===== config.mk =====
export PLATFORM = ihp-sg13g2
export DESIGN_NAME = mjolnir_arb
export DESIGN_NICKNAME = d
export VERILOG_FILES = /design/src/rtl/mjolnir_arb.sv
export SDC_FILE = /design/constraint.sdc
export NUM_CORES = 1
export LEC_CHECK = 0
export BUFFER_PORTS_ARGS = -buffer_cell sg13g2_buf_1
export CORE_AREA = 20 20 246 249
export CTS_CLUSTER_DIAMETER = 200
export DETAILED_ROUTE_END_ITERATION = 12
export DIE_AREA = 0 0 266 269
export PLACE_DENSITY_LB_ADDON = 0.2
export SYNTH_ARGS = -nofsm -noshare
export SYNTH_HDL_FRONTEND = slang
export SYNTH_SLANG_ARGS = --single-unit

===== constraint.sdc =====
create_clock -name clk -period 4.17 [get_ports clk]
set_clock_uncertainty 0.2 [all_clocks]
set_input_delay 0.2085 -clock clk [delete_from_list [all_inputs] [get_ports clk]]
set_output_delay 0.2085 -clock clk [all_outputs]
set_load 0.02 [all_outputs]

===== src/rtl/mjolnir_arb.sv =====
`default_nettype none
// ============================================================================
// Module   : mjolnir_arb
// Purpose  : Round-robin arbiter and issue sequencer sharing one K-bit adder
//            between N requesters. Grants one requester per cycle, registers
//            its operands onto the adder inputs, tracks in-flight operations
//            with a tag pipeline matched to the adder latency, and routes each
//            sum/carry back to the requester that issued it.
// Ports    : clk        - rising-edge clock
//            rst_n      - asynchronous active-low reset
//            req_valid  - per-requester request valid            [N]
//            req_ready  - per-requester accept, one-hot or zero  [N]
//            req_a/b    - packed operands, requester i at [i*K +: K]
//            add_a/b    - registered operands to the adder       [K]
//            add_s      - adder sum                              [K]
//            add_cout   - adder carry-out
//            rsp_valid  - one-hot response strobe                [N]
//            rsp_s      - sum for the strobed requester          [K]
//            rsp_cout   - carry for the strobed requester
//            busy       - any operation in flight
// Revision : 1.0 - initial release
// ============================================================================
module mjolnir_arb #(
  parameter int K   = 64,
  parameter int N   = 4,
  parameter int LAT = 1
) (
  input  logic           clk,
  input  logic           rst_n,
  input  logic [N-1:0]   req_valid,
  output logic [N-1:0]   req_ready,
  input  logic [N*K-1:0] req_a,
  input  logic [N*K-1:0] req_b,
  output logic [K-1:0]   add_a,
  output logic [K-1:0]   add_b,
  input  logic [K-1:0]   add_s,
  input  logic           add_cout,
  output logic [N-1:0]   rsp_valid,
  output logic [K-1:0]   rsp_s,
  output logic           rsp_cout,
  output logic           busy
);

  localparam int PW = (N > 1) ? $clog2(N) : 1;

  logic [PW-1:0] r_ptr;
  logic [K-1:0]  r_add_a;
  logic [K-1:0]  r_add_b;
  logic [LAT:0]  r_tv;             // tag valid per stage, stage LAT is the tail
  logic [PW-1:0] r_ti [LAT+1];     // tag requester index per stage

  logic          w_found;
  logic [PW-1:0] w_gnt_idx;
  logic [PW:0]   w_cand;
  logic [PW-1:0] w_ptr_nxt;

  // Scan N candidates starting at the pointer; the candidate index is reduced
  // modulo N with a single conditional subtract since ptr < N and offset < N.
  always_comb begin
    w_found   = 1'b0;
    w_gnt_idx = '0;
    w_cand    = '0;
    for (int off = 0; off < N; off++) begin
      w_cand = {1'b0, r_ptr} + (PW+1)'(off);
      if (w_cand >= (PW+1)'(N)) begin
        w_cand = w_cand - (PW+1)'(N);
      end
      if (!w_found && req_valid[w_cand[PW-1:0]]) begin
        w_found   = 1'b1;
        w_gnt_idx = w_cand[PW-1:0];
      end
    end
  end

  // A grant is only ever given to a valid requester, so w_found is the transfer.
  assign req_ready = w_found ? (N'(1) << w_gnt_idx) : '0;
  assign w_ptr_nxt = (w_gnt_idx == PW'(N - 1)) ? '0 : w_gnt_idx + 1'b1;

  always_ff @(posedge clk or negedge rst_n) begin
    if (!rst_n) begin
      r_ptr   <= '0;
      r_add_a <= '0;
      r_add_b <= '0;
    end else if (w_found) begin
      r_ptr   <= w_ptr_nxt;
      r_add_a <= req_a[w_gnt_idx*K +: K];
      r_add_b <= req_b[w_gnt_idx*K +: K];
    end
  end

  // Tag pipeline: no stall, every stage advances each cycle so the tail lines
  // up exactly with the adder result for the operands issued LAT+1 cycles ago.
  always_ff @(posedge clk or negedge rst_n) begin
    if (!rst_n) begin
      r_tv <= '0;
      for (int s = 0; s <= LAT; s++) begin
        r_ti[s] <= '0;
      end
    end else begin
      r_tv[0] <= w_found;
      r_ti[0] <= w_gnt_idx;
      for (int s = 1; s <= LAT; s++) begin
        r_tv[s] <= r_tv[s-1];
        r_ti[s] <= r_ti[s-1];
      end
    end
  end

  assign add_a     = r_add_a;
  assign add_b     = r_add_b;
  assign rsp_valid = r_tv[LAT] ? (N'(1) << r_ti[LAT]) : '0;
  assign rsp_s     = add_s;
  assign rsp_cout  = add_cout;
  assign busy      = |r_tv;

endmodule
`default_nettype wire


==> impl_metrics.tcl <==
set metrics [dict create \
    mappedNetlistArea_um2 19500 \
    synthTopCellsByArea "dfrbpq_1, nand3_1, a21oi_1, o21ai_1, a221oi_1" \
    tns_ns 0 \
    detail-route-antenna-nets 0 \
    cp-end-kind "flop" \
    io_buffers 654 \
    setup_violations 0 \
    viasPerCell 6.01 \
    syn_inst 1412 \
    worst_path_most_repeated_cell "buf_1" \
    p_comb_frac 0.409 \
    drt_iter0_drc 1092 \
    drc_errors 0 \
    design_area_um2 31100 \
    cap_violations 0 \
    wl_per_cell_um 31.6 \
    syn_nets 1995 \
    synth_ff_type "dfrbpq_1" \
    start_util 0.388 \
    critical-path-max-stage-delay_ns 0.56 \
    power_density_nw_per_um2 226 \
    drive_above_1_share 0.0226 \
    yosysMostFrequentCell "inv_1" \
    rrSetupSlack_ns 1.08 \
    ctsResizeCount 0 \
    drtPass1Iterations 5 \
    critPathTopFamily "buffers and inverters" \
    die_height_um 269 \
    nets 3103 \
    clockPowerShare 0.236 \
    area_growth_pct 59.5 \
    intPower_mw 4.98 \
    gp_congestion 0.646 \
    clock_latency_ns 0.36 \
    hpwl_mm 62.8 \
    drv_fanout 1 \
    cp_num_cells 11 \
    crit_end "add_a[0]" \
    grt_pass1_wl_mm 115 \
    cts_tree "done" \
    cts_made_buffers 49 \
    final_max_slew_viol_count 0 \
    regToRegStartpoint "r_ptr[1]" \
    ys_top_cells_by_count "inv_1, nand3_1, dfrbpq_1" \
    hold_violations 0 \
    max_freq_ghz 0.323 \
    worstPathCellList "buf_1 > nand2_1 > a221oi_1 > buf_1 > buf_1 > buf_1 > o21ai_1 > a21oi_1 > dlygate4sd3_1 > a21o_1 > dlygate4sd3_1" \
    antenna_found_initial 0 \
    netSwitchingPower_mw 2.04 \
    die_w_um 266 \
    cts_root_buffer "buf_8" \
    dpl_cell_area_um2 23300 \
    yosys_warnings 1 \
    core_area_um2 50300 \
    overflow 0 \
    critPathKind "flop to flop" \
    critPathLaunchType "flop" \
    rsz0062_at_grt "no" \
    cts.sinks 136 \
    critical_path_buf_inv_count 6 \
    post-route-util 0.618 \
    startpoint "r_ptr[1]" \
    ys_seq_area_frac 0.342 \
    yosysTopAreaCellShare 0.342 \
    failed_checks "fanout limit" \
    ys_ff_latch 136 \
    worstPathArrival_ns 3.15 \
    cts_buffer_depth 3 \
    r2r-end "add_a[0]" \
    syn_area_per_cell_um2 13.8 \
    leakage_nw 1450 \
    slew_headroom 0.697 \
    synth_cell_types 26 \
    grt_max_degree 17 \
    wirelength_mm 79.7 \
    pin_count 785 \
    diodes 0 \
    vias 15200 \
    ff2ff_path_depth 11 \
    htree_levels 5 \
    nWellTaps 0 \
    timing.hold.ws_ns 0.0131 \
    die_area_um2 71600 \
    cp.required_ns 4.22 \
    swShare 0.291 \
    grt_usage 0.141 \
    min_period_over_period 0.742 \
    std_cell_rows 59 \
    grt_pass1_vias 15300 \
    hp-class "flop to flop" \
    period_minus_slack_ns 3.09 \
    path_max_fanout 8 \
    worstMarginPinSlew_ns 0.759 \
    cp_slowest_cell "a221oi_1" \
    yosysTopAreaCell "dfrbpq_1" \
    ir_drop_mv 11.3 \
    cts.clk_slew.worst_paths_ns 0.03 \
    sequentialPowerShare 0.355 \
    status "finished, violations left" \
]
==> power groups by stage <==
| stage | registers (mW) | clock network (mW) | logic, mW |
|---|---|---|---|
| after floorplan | 2.69 | 0 | 1.21 |
| after global placement | 2.50 | 0 | 1.97 |
| after detailed placement | 2.50 | 0 | 1.99 |
| after CTS | 2.49 | 1.67 | 2.81 |
| after global routing | 2.53 | 1.74 | 3.07 |
| final | 2.49 | 1.65 | 2.87 |
==> layer usage <==
layer | GRT usage | wire length [um]
Metal3 | 0.224 | 35700
Metal5 | 0.000731 | 128
Metal2 | 0.341 | 39200
Metal4 | 0.0105 | 4650
==> state kept, by name, indices dropped and copies added, names as in the netlist <==
name,cells
add_a,64
add_b,64
r_ptr,2
r_ti,4
r_tv,2
==> layout make-up <==
type                       instances  area [um2]
timing repair buffer            1277       12800
inverter                         164         900
fill                            2691       19200
sequential                       136        6660
multi-input combinational        892        9220
clock buffer                      49        1500
clock inverter                     8        43.5
==> worst min path at each step <==
stage          startpoint       to  slack (ns)  cells past startpoint
6_report          r_tv[0]  r_tv[1]        0.01                      0
2_1_floorplan     r_ti[2]  r_ti[0]       -0.02                      0
3_5_place_dp      r_ti[3]  r_ti[1]       -0.01                      0
5_1_grt           r_tv[0]  r_tv[1]        0.02                      0
4_1_cts           r_tv[0]  r_tv[1]        0.01                      0
3_3_place_gp      r_ti[3]  r_ti[1]       -0.02                      0
==> layout by cell type, fill, tap and decap left out, drive strengths merged, types with 4 or more instances in the layout <==
| master | netlist | final |
|---|---|---|
| buf | 220 | 940 |
| a22oi | 78 | 78 |
| nor3 | 4 | 4 |
| a21o | 52 | 52 |
| a221oi | 80 | 80 |
| nand2b | 108 | 108 |
| dlygate4sd3 | 0 | 386 |
| nand2 | 4 | 4 |
| a21oi | 133 | 133 |
| nor2 | 5 | 5 |
| dfrbpq | 136 | 136 |
| inv | 164 | 172 |
| nand3 | 156 | 156 |
| and3 | 76 | 76 |
| o21ai | 133 | 133 |
| nor2b | 5 | 5 |
| nand4 | 52 | 52 |
==> metrics by stage <==
stage                     power, mW  setup slack, ns  instances
after floorplan                3.90             2.79       1412
after global placement         4.47             1.77       2083
after detailed placement       4.49             1.74       2083
after CTS                      6.97             1.11       2526
after global routing           7.34            0.923       2526
final                          7.02             1.08       2526
==> timing repair <==
item | in CTS | in global routing
hold endpoints to repair | 130 | 0
hold buffers | 386 | 0
endpoints found under the setup margin | 0 | 0
setup buffers | 0 | 0
==> cell families (layout without fill, tap and decap cells) <==
group | after synthesis | in the layout | synth area share
compound gates | 476 | 476 | 0.261
simple gates | 416 | 416 | 0.212
flops | 136 | 136 | 0.342
buf+inv | 384 | 1498 | 0.186
(Power assumes the default switching activity.)
